===== src/rtl/btn_conditioner.sv =====
// btn_conditioner: front end for the five game push-buttons.
// Each button is synchronised, debounced and turned into a one-cycle press strobe
// (btn_pulse) plus a debounced level (btn_level).
// Bit map: [0]=up, [1]=down, [2]=left, [3]=right, [4]=select.
// Optional feature macro: BTN_AUTOREPEAT_EN. When it is defined, the REPEAT_MASK buttons
// emit extra pulses while held. When it is undefined, no repeat logic is built.

`ifdef BTN_AUTOREPEAT_EN
// Auto-repeat timer for one button. It is held at zero while the debounced level is low,
// so it starts from zero at the press pulse. While held, it fires after REPEAT_DELAY
// cycles and then every REPEAT_RATE cycles.
module btn_repeat #(
    parameter int REPEAT_DELAY = 25_000_000,
    parameter int REPEAT_RATE  = 7_500_000
) (
    input  logic clk,
    input  logic rst,
    input  logic level,
    output logic fire
);
    localparam int RMAX = (REPEAT_DELAY > REPEAT_RATE) ? REPEAT_DELAY : REPEAT_RATE;
    localparam int RW   = (RMAX > 1) ? $clog2(RMAX) : 1;
    localparam logic [RW-1:0] DELAY_LAST = RW'(REPEAT_DELAY - 1);
    localparam logic [RW-1:0] RATE_LAST  = RW'(REPEAT_RATE - 1);

    logic [RW-1:0] rcnt;
    logic          rphase;   // 0: waiting for the first repeat, 1: steady repeat rate
    logic [RW-1:0] limit;

    assign limit = rphase ? RATE_LAST : DELAY_LAST;
    assign fire  = level && (rcnt == limit);

    // Count held cycles; restart on each repeat and switch to the steady rate
    always_ff @(posedge clk or posedge rst) begin
        if (rst) begin
            rcnt   <= '0;
            rphase <= 1'b0;
        end else if (!level) begin
            rcnt   <= '0;
            rphase <= 1'b0;
        end else if (fire) begin
            rcnt   <= '0;
            rphase <= 1'b1;
        end else begin
            rcnt   <= rcnt + RW'(1);
        end
    end
endmodule
`endif

// One button: 2-FF synchroniser, stability counter, arm latch and press strobe.
module btn_lane #(
    parameter int DEBOUNCE_CYCLES = 1_000_000
) (
    input  logic clk,
    input  logic rst,
    input  logic raw,
    input  logic sync_ok,    // sync2 holds a real pad sample rather than its reset value
    input  logic rep_fire,   // auto-repeat request (tied low when repeat is not built)
    output logic level,
    output logic pulse
);
    localparam int CW = $clog2(DEBOUNCE_CYCLES);
    localparam logic [CW-1:0] LAST = CW'(DEBOUNCE_CYCLES - 1);

    logic          sync1;
    logic          sync2;
    logic          stable;
    logic          arm;
    logic [CW-1:0] cnt;
    logic          accept;
    logic          rise;
    logic          fall;

    // A change is accepted on the DEBOUNCE_CYCLES-th consecutive differing sample
    assign accept = (sync2 != stable) && (cnt == LAST);
    assign rise   = accept && !stable;
    assign fall   = accept && stable;
    assign level  = stable;

    // Two-FF synchroniser for the asynchronous pad
    always_ff @(posedge clk or posedge rst) begin
        if (rst) begin
            sync1 <= 1'b0;
            sync2 <= 1'b0;
        end else begin
            sync1 <= raw;
            sync2 <= sync1;
        end
    end

    // Debounce: any agreement with the accepted level restarts the count, so the
    // counter stops at LAST and never wraps
    always_ff @(posedge clk or posedge rst) begin
        if (rst) begin
            stable <= 1'b0;
            cnt    <= '0;
        end else if (sync2 == stable) begin
            cnt    <= '0;
        end else if (cnt == LAST) begin
            stable <= sync2;
            cnt    <= '0;
        end else begin
            cnt    <= cnt + CW'(1);
        end
    end

    // Arm only after a genuinely observed release, so that a button held through reset
    // cannot produce a press. The reset-zero of sync2 does not count as a release.
    always_ff @(posedge clk or posedge rst) begin
        if (rst)
            arm <= 1'b0;
        else if (sync_ok && !stable && !sync2)
            arm <= 1'b1;
    end

    // One-cycle strobe on an accepted press (or a repeat while still held); release never pulses
    always_ff @(posedge clk or posedge rst) begin
        if (rst)
            pulse <= 1'b0;
        else
            pulse <= arm && (rise || (rep_fire && !fall));
    end
endmodule

module btn_conditioner #(
    parameter int             N_BTN           = 5,
    parameter int             DEBOUNCE_CYCLES = 1_000_000,
    parameter int             REPEAT_DELAY    = 25_000_000,
    parameter int             REPEAT_RATE     = 7_500_000,
    parameter logic [N_BTN-1:0] REPEAT_MASK   = 5'b01100
) (
    input  logic             clk,
    input  logic             rst,
    input  logic [N_BTN-1:0] btn_raw,
    output logic [N_BTN-1:0] btn_pulse,
    output logic [N_BTN-1:0] btn_level
);
`ifdef BTN_AUTOREPEAT_EN
    localparam bit AUTOREPEAT = 1'b1;
`else
    localparam bit AUTOREPEAT = 1'b0;
`endif

    // Buttons that actually get a repeat timer; empty when the feature is compiled out
    localparam logic [N_BTN-1:0] REP_LANES =
        (AUTOREPEAT && (REPEAT_DELAY >= 1) && (REPEAT_RATE >= 1)) ? REPEAT_MASK : '0;

    // Marks when the synchronisers have been refilled from the pads after reset
    logic [1:0] sync_vld;

    // Shift in ones after reset; sync_vld[1] aligns with the first real sync2 sample
    always_ff @(posedge clk or posedge rst) begin
        if (rst)
            sync_vld <= 2'b00;
        else
            sync_vld <= {sync_vld[0], 1'b1};
    end

    for (genvar i = 0; i < N_BTN; i++) begin : g_btn
        logic rep_fire;

        if (REP_LANES[i]) begin : g_rep
`ifdef BTN_AUTOREPEAT_EN
            btn_repeat #(
                .REPEAT_DELAY (REPEAT_DELAY),
                .REPEAT_RATE  (REPEAT_RATE)
            ) u_rep (
                .clk   (clk),
                .rst   (rst),
                .level (btn_level[i]),
                .fire  (rep_fire)
            );
`else
            // Not reachable: REP_LANES is all-zero without the feature
            assign rep_fire = 1'b0;
`endif
        end else begin : g_norep
            assign rep_fire = 1'b0;
        end

        btn_lane #(
            .DEBOUNCE_CYCLES (DEBOUNCE_CYCLES)
        ) u_lane (
            .clk      (clk),
            .rst      (rst),
            .raw      (btn_raw[i]),
            .sync_ok  (sync_vld[1]),
            .rep_fire (rep_fire),
            .level    (btn_level[i]),
            .pulse    (btn_pulse[i])
        );
    end
endmodule

===== config.mk =====
export PLATFORM = asap7
export DESIGN_NAME = btn_conditioner
export DESIGN_NICKNAME = d
export VERILOG_FILES = /design/src/rtl/btn_conditioner.sv
export SDC_FILE = /design/constraint.sdc
export NUM_CORES = 1
export LEC_CHECK = 0
export BUFFER_PORTS_ARGS = -buffer_cell BUFx2_ASAP7_75t_R
export CAP_MARGIN = 25
export CORE_MARGIN = 1
export CORE_UTILIZATION = 40
export CORNER = TC
export DETAILED_ROUTE_END_ITERATION = 12
export PLACE_DENSITY_LB_ADDON = 0.15
export SLEW_MARGIN = 20
export SYNTH_ARGS = -nofsm -noshare
export SYNTH_HDL_FRONTEND = slang
export SYNTH_HIERARCHICAL = 1
export SYNTH_MINIMUM_KEEP_SIZE = 0
export SYNTH_SLANG_ARGS = --single-unit

===== constraint.sdc =====
# times in ps, capacitances in fF
create_clock -name clk -period 380 [get_ports clk]
set_clock_uncertainty 10 [all_clocks]
set_input_delay 57 -clock clk [delete_from_list [all_inputs] [get_ports clk]]
set_output_delay 57 -clock clk [all_outputs]
set_load 3 [all_outputs]

==> metrics.md, run 1 <==
| Metric | Value |
|---|---|
| Status | `finished, final reports clean` |
| CTS Root Cell | `BUFx4` |
| CTS tree | `done` |
| M4 routed WL | `92 µm` |
| Post-synthesis instance total | `567` |
| VDD IR-drop max | `2470 µV` |
| Period minus WS final | `351 ps` |
| Die span in y | `16.9 µm` |
| I/O Buffers | `16` |
| Crit start category | `flip-flop` |
| First-pass GRT wire length | `2390 µm` |
| Worst Path Max Fanout | `9` |
| Slew margin rel. | `32.6%` |
| Vias per cell | `6.49` |
| Synthesis-to-layout area growth | `17.5%` |
| Finished layout cell area | `104 µm²` |
| Rows | `54` |
| CP Launch Point | `g_btn[0].u_lane/cnt[1]$_DFF_PP0_` |
| Type of the worst setup path | `reg2reg` |
| CP endpoint kind | `flip-flop` |
| Gr usage total | `6.32%` |
| Tightest Pin Transition | `216 ps` |
| PD cells | `6920 nW/µm²` |
| Launch point of the worst reg-to-reg path | `g_btn[0].u_lane/cnt[1]$_DFF_PP0_` |
| Post-synth top area cell | `DFFASRHQNx1` |
| Die width | `16.9 µm` |
| Ys flop type | `DFFASRHQNx1` |
| Antenna fix cells | `0` |
| Share of layout cells above drive strength 1 | `25.0%` |
| Largest net degree at the start of global routing | `26` |
| Area contributors post-synth | `DFFASRHQNx1, AND3x1, NAND2x1` |
| Detailed-route wire length | `1400 µm` |
| Mapped cell area | `88.8 µm²` |
| Worst-Skew Late Latency | `84 ps` |
| Max clock buf depth | `2` |
| CP required | `435 ps` |
| Final period utilization | `92.4%` |
| Critical Path AT | `406 ps` |
| Max-Cap Viols | `0` |
| Setup violators final | `0` |
| DR WL/cell | `1.63 µm` |
| Ys Warns | `37` |
| Area share of the largest cell type after synthesis | `54.2%` |
| Vias after detailed routing | `5588` |
| Tightest Hold Check Type | `in2async` |
| # IOs | `17` |
| TritonRoute pass-1 iters | `4` |
| Slew Limit Fails | `0` |
| Number of CTS-inserted buffers | `17` |
| Area after DPL | `97.7 µm²` |
| Post-route ant nets | `0` |
| Grt ovf | `0` |
| H-tree depth | `4` |
| DIE AREA | `285 µm²` |
| WL M2 | `584 µm` |
| 1st-iter DRT viols | `132` |
| Final #Nets | `747` |
| Core area | `217 µm²` |
| Vias in the first global route | `5160` |
| Synth cell types | `25` |
| Final Hold Viols | `0` |
| Final Hold Slack | `9.63 ps` |
| Average size of a mapped cell | `0.157 µm²` |
| Total Power | `0.000722 W` |
| Post-synthesis sequential area ratio | `54.2%` |
| Leakage | `69.9 nW` |
| Reg clk slew, reported paths | `14 ps` |
| RePlAce Congestion | `0.547` |
| Starting Density | `41.0%` |
| Wire length on M3 | `700 µm` |
| DP HPWL | `975 µm` |
| DRC errors left | `0` |
| RSZ-0062 raised after global routing | `no` |
| Max Freq | `2850 MHz` |
| Seq cells post-synth | `127` |
| Setup TNS | `0 ps` |
| Sink Count | `127` |
| Post-synth ARST share | `100%` |
layer usage:
metal / global-route usage, % / part of all wire [%] / vias to the layer above
M3: 12.1 / 50 / 204
M5: 1.76 / 1.7 / 0
M2: 15.2 / 42 / 3210
M7: 0 / 0 / -
M1: - / - / 2150
M4: 2.01 / 6.6 / 24
M6: 0 / 0 / 0
power by group:
group | leakage, nW | switching, W | total [W] | internal, W
Clock | 7.63 | 0.000159 | 0.000422 | 0.000263
Sequential | 19.1 | 0.00000584 | 0.000252 | 0.000246
Combinational | 43.1 | 0.0000304 | 0.0000475 | 0.0000170
sequential cells by signal, summed over array words and instances (netlist names):
name                count
g_btn.u_lane/sync2      5
g_btn.u_lane/cnt      100
sync_vld                2
g_btn.u_lane/sync1      5
g_btn.u_lane/pulse      5
g_btn.u_lane/arm        5
g_btn.u_lane/level      5
cell usage after synthesis (3+ instances only):
library cell,number
AND3x2,10
XNOR2x2,5
OR4x1,10
NAND3x1,5
XOR2x2,15
NAND2x1,55
OR3x1,45
INVx3,3
AND4x1,10
OR2x2,30
AND2x2,20
DFFASRHQNx1,127
OA211x2,15
OAI21x1,30
BUFx2,5
INVx1,50
BUFx3,5
BUFx6f,5
TIEHIx1,6
OR5x1,10
AND3x1,65
AND5x1,10
NOR2x1,10
OA21x2,20
cell type report:
| cell class | instances | area (µm²) |
|---|---|---|
| Tie cell | 138 | 6.04 |
| Tap cell | 108 | 3.15 |
| Fill cell | 1102 | 112 |
| Clock inverter | 7 | 0.539 |
| Multi-Input combinational cell | 365 | 36.4 |
| Clock buffer | 25 | 4.78 |
| Timing Repair Buffer | 38 | 2.84 |
| Sequential cell | 127 | 48.1 |
| Inverter | 53 | 2.41 |
placed cells by master, fill, tap and decap left out:
| cell type | synthesis | routed |
|---|---|---|
| NAND2x1 | 55 | 55 |
| TIELOx1 | 1 | 10 |
| AND5x1 | 10 | 10 |
| BUFx3 | 5 | 5 |
| TIEHIx1 | 6 | 128 |
| NAND3x1 | 5 | 5 |
| OA211x2 | 15 | 15 |
| XOR2x2 | 15 | 15 |
| OAI21x1 | 30 | 30 |
| INVx3 | 3 | 8 |
| AND3x2 | 10 | 10 |
| XNOR2x2 | 5 | 5 |
| BUFx10 | 0 | 20 |
| OR2x2 | 30 | 30 |
| AND3x1 | 65 | 65 |
| OR4x1 | 10 | 10 |
| OR5x1 | 10 | 10 |
| BUFx4 | 0 | 1 |
| AND4x1 | 10 | 10 |
| INVx1 | 50 | 50 |
| BUFx2 | 5 | 34 |
| DFFASRHQNx1 | 127 | 127 |
| AND2x2 | 20 | 20 |
| INVx4 | 0 | 2 |
| NOR2x1 | 10 | 10 |
| OR3x1 | 45 | 45 |
| BUFx8 | 0 | 3 |
| OA21x2 | 20 | 20 |
worst max-delay path, stage by stage, from the launching register on:
cell and delay (ps):
DFFASRHQNx1 73, OR5x1 66, OR3x1 58, OR3x1 61, XOR2x2 45, AND2x2 19
per-stage QoR:
step | util [%] | setup WS (ps) | std cells
final | 48.2 | 28.7 | 861
after global routing | 48.2 | 19.2 | 861
after CTS | 48.2 | 29.8 | 861
after detailed placement | 45.1 | 34.8 | 812
after global placement | 45.1 | 40.3 | 812
after floorplan | - | 57.9 | 698
repair_timing:
action	in CTS	in global routing
hold endpoints to repair	7	0
setup buffers	0	0
gates resized for setup	0	0
hold buffers	17	0
setup endpoints to repair	0	0
path summary, 6_finish.rpt:
| kind | slack, ps | depth (start not counted) | end |
|---|---|---|---|
| setup / recovery | 29 | 5 | g_btn[0].u_lane/cnt[16]$_DFF_PP0_ |
| hold / removal | 10 | 4 | sync_vld[1]$_DFF_PP0_ |
| max in group asynchronous | 267 | 3 | g_btn[0].u_lane/cnt[15]$_DFF_PP0_ |
| hold reg to reg | 35 | 1 | g_btn[3].u_lane/sync2$_DFF_PP0_ |
| setup reg to reg | 29 | 5 | g_btn[0].u_lane/cnt[16]$_DFF_PP0_ |
| min in group clk | 15 | 4 | g_btn[0].u_lane/sync1$_DFF_PP0_ |
kinds of logic after synthesis:
| family | synth area share (%) |
|---|---|
| DFF | 54.2 |
| xor gates and xnor gates | 3.61 |
| and+or+nand+nor | 29.2 |
| AOI/OAI and AO/OA | 8.21 |
| other | 0.345 |
| buffers and inverters | 4.43 |
No activity file was read; power rests on OpenSTA's default activity.
==> run 2: changes to the inputs <==
--- a/config.mk
+++ b/config.mk
@@ -5,6 +5,7 @@
 export SDC_FILE = /design/constraint.sdc
 export NUM_CORES = 1
 export LEC_CHECK = 0
+export ABC_AREA = 1
 export BUFFER_PORTS_ARGS = -buffer_cell BUFx2_ASAP7_75t_R
 export CAP_MARGIN = 25
 export CORE_MARGIN = 1
@@ -12,6 +13,7 @@
 export CORNER = TC
 export DETAILED_ROUTE_END_ITERATION = 12
 export PLACE_DENSITY_LB_ADDON = 0.15
+export SETUP_SLACK_MARGIN = 2.0
 export SLEW_MARGIN = 20
 export SYNTH_ARGS = -nofsm -noshare
 export SYNTH_HDL_FRONTEND = slang
==> run 2 against run 1 <==
Effect of this change: highest routed layer unchanged; largest cell class is now multi-input gates; non-clock buffer count fell by 5; fmax is 26% higher; sequential power hardly changed; setup slack improved by 72 ps.
==> metrics.md, run 2 <==
| Metric | Value |
|---|---|
| Tightest Pin Transition | `222 ps (was 216 ps)` |
| Tightest Hold Check Type | `in2async (unchanged)` |
| Max Freq | `3580 MHz (was 2850 MHz)` |
| Vias per cell | `5.97 (was 6.49)` |
| 1st-iter DRT viols | `92 (was 132)` |
| # IOs | `17 (unchanged)` |
| Post-synthesis instance total | `802 (was 567)` |
| Starting Density | `40.5% (was 41.0%)` |
| Rows | `61 (was 54)` |
| FF-to-FF path depth | `6 (was 5)` |
| Cell depth of the worst setup path | `6 (was 5)` |
| Ys flop type | `DFFASRHQNx1 (unchanged)` |
| CP peak stage delay | `92 ps (was 73 ps)` |
| Slew Limit Fails | `0 (unchanged)` |
| First-pass GRT wire length | `2950 µm (was 2390 µm)` |
| PD cells | `5520 nW/µm² (was 6920 nW/µm²)` |
| Number of CTS-inserted buffers | `17 (unchanged)` |
| Post-synth ARST share | `100% (unchanged)` |
| CP delay by family, top | `simple AND/OR/NAND/NOR gates (unchanged)` |
| DIE AREA | `348 µm² (was 285 µm²)` |
| Post-synth top area cell | `DFFASRHQNx1 (unchanged)` |
| Post-route ant nets | `0 (unchanged)` |
| Largest net degree at the start of global routing | `26 (unchanged)` |
| Worst R2R End | `g_btn[2].u_lane/cnt[16]$_DFF_PP0_ (was g_btn[0].u_lane/cnt[16]$_DFF_PP0_)` |
| Leakage | `82.3 nW (was 69.9 nW)` |
| DP HPWL | `1290 µm (was 975 µm)` |
| Antenna fix cells | `0 (unchanged)` |
| Max clock buf depth | `2 (unchanged)` |
| CP required | `434 ps (was 435 ps)` |
| Worst Path Max Fanout | `7 (was 9)` |
| Max reg flops | `100 (unchanged)` |
| Synthesis-to-layout area growth | `14.5% (was 17.5%)` |
| Fin util | `46.4% (was 48.2%)` |
| Bufs and invs on worst path | `0 (unchanged)` |
| Largest register by flop count | `g_btn.u_lane/cnt (unchanged)` |
| Max-Cap Viols | `0 (unchanged)` |
| Die span in y | `18.7 µm (was 16.9 µm)` |
| CTS Root Cell | `BUFx4 (unchanged)` |
| Mapped cell area | `111 µm² (was 88.8 µm²)` |
| Die width | `18.7 µm (was 16.9 µm)` |
| Detailed-route wire length | `1730 µm (was 1400 µm)` |
| Flop-to-flop setup slack | `101 ps (was 29 ps)` |
| Area after DPL | `121 µm² (was 97.7 µm²)` |
| Grt ovf | `0 (unchanged)` |
| Type of the worst setup path | `reg2reg (unchanged)` |
| DR WL/cell | `1.56 µm (was 1.63 µm)` |
| Setup TNS | `0 ps (unchanged)` |
| Cell Chain, Critical Path | `NAND2x2 > NOR2x2 > NAND2x2 > NOR2x2 > AOI21x1 > AND3x2 (was OR5x1 > OR3x1 > OR3x1 > XOR2x2 > AND2x2)` |
| Commonest non-fill, non-tap cell in the layout | `TIEHIx1 (unchanged)` |
| Setup violators final | `0 (unchanged)` |
| Finished layout cell area | `127 µm² (was 104 µm²)` |
| Final Hold Viols | `0 (unchanged)` |
| Synth cell types | `24 (was 25)` |
| Seq cells post-synth | `127 (unchanged)` |
| Launch point of the worst reg-to-reg path | `g_btn[2].u_lane/cnt[13]$_DFF_PP0_ (was g_btn[0].u_lane/cnt[1]$_DFF_PP0_)` |
| Crit-path slowest cell | `DFFASRHQNx1 (unchanged)` |
| Crit start category | `flip-flop (unchanged)` |
| Gr usage total | `6.52% (was 6.32%)` |
| I/O Buffers | `16 (unchanged)` |
| Status | `finished, final reports clean (unchanged)` |
| TritonRoute pass-1 iters | `3 (was 4)` |
| VDD IR-drop max | `3620 µV (was 2470 µV)` |
| Critical Path AT | `333 ps (was 406 ps)` |
| DRC errors left | `0 (unchanged)` |
| Final period utilization | `73.5% (was 92.4%)` |
| Vias after detailed routing | `6630 (was 5588)` |
| CP endpoint kind | `flip-flop (unchanged)` |
| Post-synthesis sequential area ratio | `43.4% (was 54.2%)` |
| Synth cell count leaders | `DFFASRHQNx1, NAND2x1, INVx1 (was DFFASRHQNx1, AND3x1, NAND2x1)` |
| Post_cts resized | `0 (unchanged)` |
| Area share of the largest cell type after synthesis | `43.4% (was 54.2%)` |
| Average size of a mapped cell | `0.138 µm² (was 0.157 µm²)` |
| Vias in the first global route | `6400 (was 5160)` |
| Area contributors post-synth | `DFFASRHQNx1, NAND2x1, NOR2x1 (was DFFASRHQNx1, AND3x1, NAND2x1)` |
| CTS tree | `done (unchanged)` |
| Core area | `274 µm² (was 217 µm²)` |
| Worst-Skew Late Latency | `84 ps (about the same)` |
| Reg clk slew, reported paths | `16 ps (was 14 ps)` |
| Ys Warns | `37 (unchanged)` |
| Sink Count | `127 (unchanged)` |
| RePlAce Congestion | `0.533 (was 0.547)` |
| RSZ-0062 raised after global routing | `no (unchanged)` |
| CP endpoint | `g_btn[2].u_lane/cnt[16]$_DFF_PP0_ (was g_btn[0].u_lane/cnt[16]$_DFF_PP0_)` |
| H-tree depth | `4 (unchanged)` |
| Final #Nets | `982 (was 747)` |
| Period minus WS final | `279 ps (was 351 ps)` |
| Count leader, synth | `DFFASRHQNx1 (unchanged)` |
| CP Launch Point | `g_btn[2].u_lane/cnt[13]$_DFF_PP0_ (was g_btn[0].u_lane/cnt[1]$_DFF_PP0_)` |
| Most frequent cells in the layout | `TIEHIx1, DFFASRHQNx1, NAND2x1 (was TIEHIx1, DFFASRHQNx1, AND3x1)` |
| Share of layout cells above drive strength 1 | `20.5% (was 25.0%)` |
| Slew margin rel. | `30.6% (was 32.6%)` |
==> run 2: changes by cell type after synthesis, sizes merged, moves of 35 or more <==
cell	before	now
AOI21	0	35
INV	53	138
NOR2	10	130
NAND2	55	150
OR3	45	5
AO21	0	40
==> run 2: layer usage <==
layer / track usage, % / wire length, µm
M6: 0 / 0
M5: 1.65 / 24
M2: 15.1 / 738
M7: 0 / 0
M3: 13.4 / 889
M4: 1.81 / 75
==> run 2: how the worst min path moves through the flow <==
stage / startpoint / end / slack, ps / cells past startpoint
after floorplan: rst / sync_vld[0]$_DFF_PP0_ / 29 / 1
after global placement: g_btn[4].u_lane/sync1$_DFF_PP0_ / g_btn[4].u_lane/sync2$_DFF_PP0_ / 37 / 1
after detailed placement: g_btn[4].u_lane/sync1$_DFF_PP0_ / g_btn[4].u_lane/sync2$_DFF_PP0_ / 37 / 1
after CTS: rst / sync_vld[0]$_DFF_PP0_ / 6 / 4
after global routing: rst / sync_vld[0]$_DFF_PP0_ / 5 / 4
final: rst / sync_vld[0]$_DFF_PP0_ / 9 / 4
==> run 2: kinds of logic after synthesis <==
kind of cell	count (synthesis)	synth area share (%)
AND/OR/NAND/NOR	410	38.5
buffers and inverters	143	6.70
flip-flops	127	43.4
AO/OA/AOI/OAI	110	10.4
other	7	0.276
XOR/XNOR	5	0.722
==> run 2: final cells by class <==
type | count | area, µm²
repair buffers | 33 | 2.41
inverters | 138 | 6.71
fillers | 1424 | 147
well taps | 122 | 3.56
multi-input cells | 525 | 55.1
flip-flops and latches | 127 | 48.1
clock inverters | 13 | 1.69
clock buffers | 19 | 3.65
tie cells | 133 | 5.82
==> run 2: worst register-to-register path, stage by stage, from the launching register on <==
cell	delay, ps
DFFASRHQNx1	92
NAND2x2	26
NOR2x2	17
NAND2x2	19
NOR2x2	16
AOI21x1	39
AND3x2	41
==> run 2: stage by stage <==
step	instances	total power (W)	worst slack, ps	hold WS [ps]
floorplan	928	0.000293	127	28.8
CTS	1110	0.000708	99.5	5.83
detailed placement	1061	0.000302	102	37.3
finish	1110	0.000701	101	8.88
global placement	1061	0.000302	104	37.0
global route	1110	0.000725	91.7	5.48
==> run 2: repair_timing <==
item                                   4_1_cts  5_1_grt
endpoints found under the hold margin        7        0
setup buffers                                0        0
hold buffers                                17        0
==> run 2: power breakdown <==
part / leakage, nW / internal (W) / switching [W] / total, W
registers: 19.1 / 0.000244 / 0.00000693 / 0.000251
logic: 56.2 / 0.0000127 / 0.0000348 / 0.0000475
clock network: 6.97 / 0.000217 / 0.000186 / 0.000403
total: 82.3 / 0.000473 / 0.000228 / 0.000701
==> run 3: changes to the inputs <==
==> constraint.sdc (replaced) <==
# times in ps, capacitances in fF
create_clock -name clk -period 230 [get_ports clk]
set_clock_uncertainty 10 [all_clocks]
set_input_delay 34.5 -clock clk [delete_from_list [all_inputs] [get_ports clk]]
set_output_delay 34.5 -clock clk [all_outputs]
set_load 3 [all_outputs]
==> run 3 against run 2 <==
Effect of this change: the run now ends with setup timing unresolved; sequential cell count stayed put; final area is 22% higher; utilization is 10 points higher; wire length is 13% higher; critical endpoint is now g_btn[1].u_lane/cnt[19]$_DFF_PP0_; largest cell class unchanged; largest power group unchanged.
==> metrics.md, run 3 (synthesis gave the netlist of run 2 again) <==
| Metric | Value |
|---|---|
| Gr usage total | `7.38% (was 6.52%)` |
| Leakage | `144 nW (was 82.3 nW)` |
| Max clock buf depth | `2 (unchanged)` |
| Fin cells | `1365 (was 1110)` |
| Status | `finished, violations left (was finished, final reports clean)` |
| I/O Buffers | `16 (unchanged)` |
| Max-Cap Viols | `0 (unchanged)` |
| Tightest Pin Transition | `92.4 ps (was 222 ps)` |
| # IOs | `17 (unchanged)` |
| Max reg flops | `100 (unchanged)` |
| M3 GRT Util | `14.6% (was 13.4%)` |
| H-tree depth | `4 (unchanged)` |
| Starting Density | `40.5% (unchanged)` |
| Setup TNS | `-748 ps (was 0 ps)` |
| Number of CTS-inserted buffers | `17 (unchanged)` |
| Worst Path Max Fanout | `7 (unchanged)` |
| Die span in y | `18.7 µm (unchanged)` |
| Gr busiest metal | `M2 (unchanged)` |
| DRC errors left | `0 (unchanged)` |
| M4 usage | `1.73% (was 1.81%)` |
| Internal power | `0.000793 W (was 0.000473 W)` |
| Vias in the first global route | `7480 (was 6400)` |
| Final Hold Slack | `7.02 ps (was 8.88 ps)` |
| M2 usage | `18.2% (was 15.1%)` |
| Commonest non-fill, non-tap cell in the layout | `BUFx3 (was TIEHIx1)` |
| Clock share of power | `56.1% (was 57.5%)` |
| Slew margin rel. | `71.1% (was 30.6%)` |
| Switching share of power | `32.5% (about the same)` |
| Final period utilization | `109% (was 73.5%)` |
| Max Freq | `3990 MHz (was 3580 MHz)` |
| Final #Nets | `1237 (was 982)` |
| Largest register by flop count | `g_btn.u_lane/cnt (unchanged)` |
| Rows | `61 (unchanged)` |
| Worst-Skew Late Latency | `85 ps (was 84 ps)` |
| Failing checks | `setup timing` |
| Most frequent cells in the layout | `BUFx3, TIEHIx1, DFFASRHQNx1 (was TIEHIx1, DFFASRHQNx1, NAND2x1)` |
| Largest net degree at the start of global routing | `26 (unchanged)` |
| CP endpoint kind | `flip-flop (unchanged)` |
| Synthesis-to-layout area growth | `40.2% (was 14.5%)` |
| DR WL/cell | `1.43 µm (was 1.56 µm)` |
| Vias after detailed routing | `7684 (was 6630)` |
| Vias per cell | `5.63 (was 5.97)` |
| Fin worst setup slack | `-20.6 ps (was 101 ps)` |
| P_sw | `0.000382 W (was 0.000228 W)` |
| Final Hold Viols | `0 (unchanged)` |
| Logic pwr share | `8.9% (was 6.8%)` |
| Setup violators final | `71 (was 0)` |
| First-pass GRT wire length | `3370 µm (was 2950 µm)` |
| Grt ovf | `0 (unchanged)` |
| Die width | `18.7 µm (unchanged)` |
| Crit start category | `flip-flop (unchanged)` |
| TritonRoute pass-1 iters | `3 (unchanged)` |
| DP HPWL | `1420 µm (was 1290 µm)` |
| RePlAce Congestion | `0.542 (was 0.533)` |
| Core area | `274 µm² (unchanged)` |
| Type of the worst setup path | `reg2reg (unchanged)` |
| RSZ-0062 raised after global routing | `yes (was no)` |
| 1st-iter DRT viols | `79 (was 92)` |
| Antenna fix cells | `0 (unchanged)` |
| CP required | `283 ps (was 434 ps)` |
| DIE AREA | `348 µm² (unchanged)` |
| Tightest Hold Check Type | `in2reg (was in2async)` |
| Sequential share of power | `35.0% (was 35.8%)` |
| CTS tree | `done (unchanged)` |
| Period minus WS final | `251 ps (was 279 ps)` |
| Placed Instances | `1245 (was 1061)` |
| CTS Root Cell | `BUFx4 (unchanged)` |
| Post-route ant nets | `0 (unchanged)` |
| Slew Limit Fails | `0 (unchanged)` |
| Detailed-route wire length | `1950 µm (was 1730 µm)` |
| Fin util | `56.8% (was 46.4%)` |
| VDD IR-drop max | `4200 µV (was 3620 µV)` |
| Critical Path AT | `304 ps (was 333 ps)` |
| Reg clk slew, reported paths | `17 ps (was 16 ps)` |
| Sink Count | `127 (unchanged)` |
| Share of layout cells above drive strength 1 | `42.7% (was 20.5%)` |
| PD cells | `7550 nW/µm² (was 5520 nW/µm²)` |
run 3: changes by cell type in the layout (fill, tap and decap cells not counted), moves of 6 or more:
cell / previous run / this run
AND2x2: 20 / 10
AND2x4: 0 / 10
AND3x1: 65 / 55
BUFx3: 0 / 222
BUFx6f: 0 / 35
INVx1: 105 / 90
INVx2: 25 / 31
INVx3: 5 / 15
NAND2x1: 125 / 94
NAND2x2: 25 / 56
NOR2x1: 100 / 84
NOR2x2: 30 / 46
run 3: through the flow:
step	total power (W)	instance area [µm²]	setup WS, ps
after detailed placement	0.000514	137	-22.6
after floorplan	0.000485	117	-21.2
after global routing	0.00122	156	-31.1
after global placement	0.000513	137	-20.4
final	0.00118	156	-20.6
after CTS	0.00118	151	-22.0
run 3: cell type report:
class,count,area (µm²)
Tie cell,133,5.82
Multi-Input combinational cell,525,59.1
Clock buffer,18,3.54
Inverter,138,7.07
Timing Repair Buffer,288,26.8
Tap cell,122,3.56
Fill cell,1515,118
Clock inverter,14,1.55
Sequential cell,127,48.1
run 3: worst max-delay path: stages, from the launching register on:
cell and delay, ps:
DFFASRHQNx1 66, INVx2 13, NAND2x1 13, NOR2x1 18
NAND2x2 18, NOR2x2 13, AOI21x1 36, AND3x2 40
run 3: metal layers:
layer / up-vias / routed length (µm)
M1: 3201 / -
M2: 4286 / 853
M3: 175 / 980
M4: 22 / 90
M5: 0 / 25
M6: 0 / 0
M7: - / 0
run 3: final timing paths:
check                                                      start                                 to  slack (ps)  cells past startpoint
worst max-delay path            g_btn[1].u_lane/cnt[9]$_DFF_PP0_  g_btn[1].u_lane/cnt[19]$_DFF_PP0_         -21                      7
worst min register to register   g_btn[2].u_lane/sync1$_DFF_PP0_    g_btn[2].u_lane/sync2$_DFF_PP0_          34                      1
worst max register to register  g_btn[1].u_lane/cnt[9]$_DFF_PP0_  g_btn[1].u_lane/cnt[19]$_DFF_PP0_         -21                      7
max in group asynchronous                                    rst   g_btn[1].u_lane/cnt[6]$_DFF_PP0_         105                      6
min in group asynchronous                                    rst   g_btn[0].u_lane/cnt[5]$_DFF_PP0_          14                      5
worst min-delay path                                  btn_raw[4]    g_btn[4].u_lane/sync1$_DFF_PP0_           7                      5
run 3: power groups by stage:
stage / Clock [W] / Sequential, W / Combinational [W]
detailed placement: 0 / 0.000421 / 0.0000925
CTS: 0.000670 / 0.000411 / 0.000101
floorplan: 0 / 0.000423 / 0.0000619
finish: 0.000659 / 0.000411 / 0.000105
global placement: 0 / 0.000421 / 0.0000925
global route: 0.000693 / 0.000411 / 0.000112
run 3: repair_timing:
action	4_1_cts	5_1_grt
resized for setup	69	65
pin swaps	68	63
endpoints found under the setup margin	87	102
setup buffers	49	24
hold buffers	24	0
hold endpoints to repair	116	0
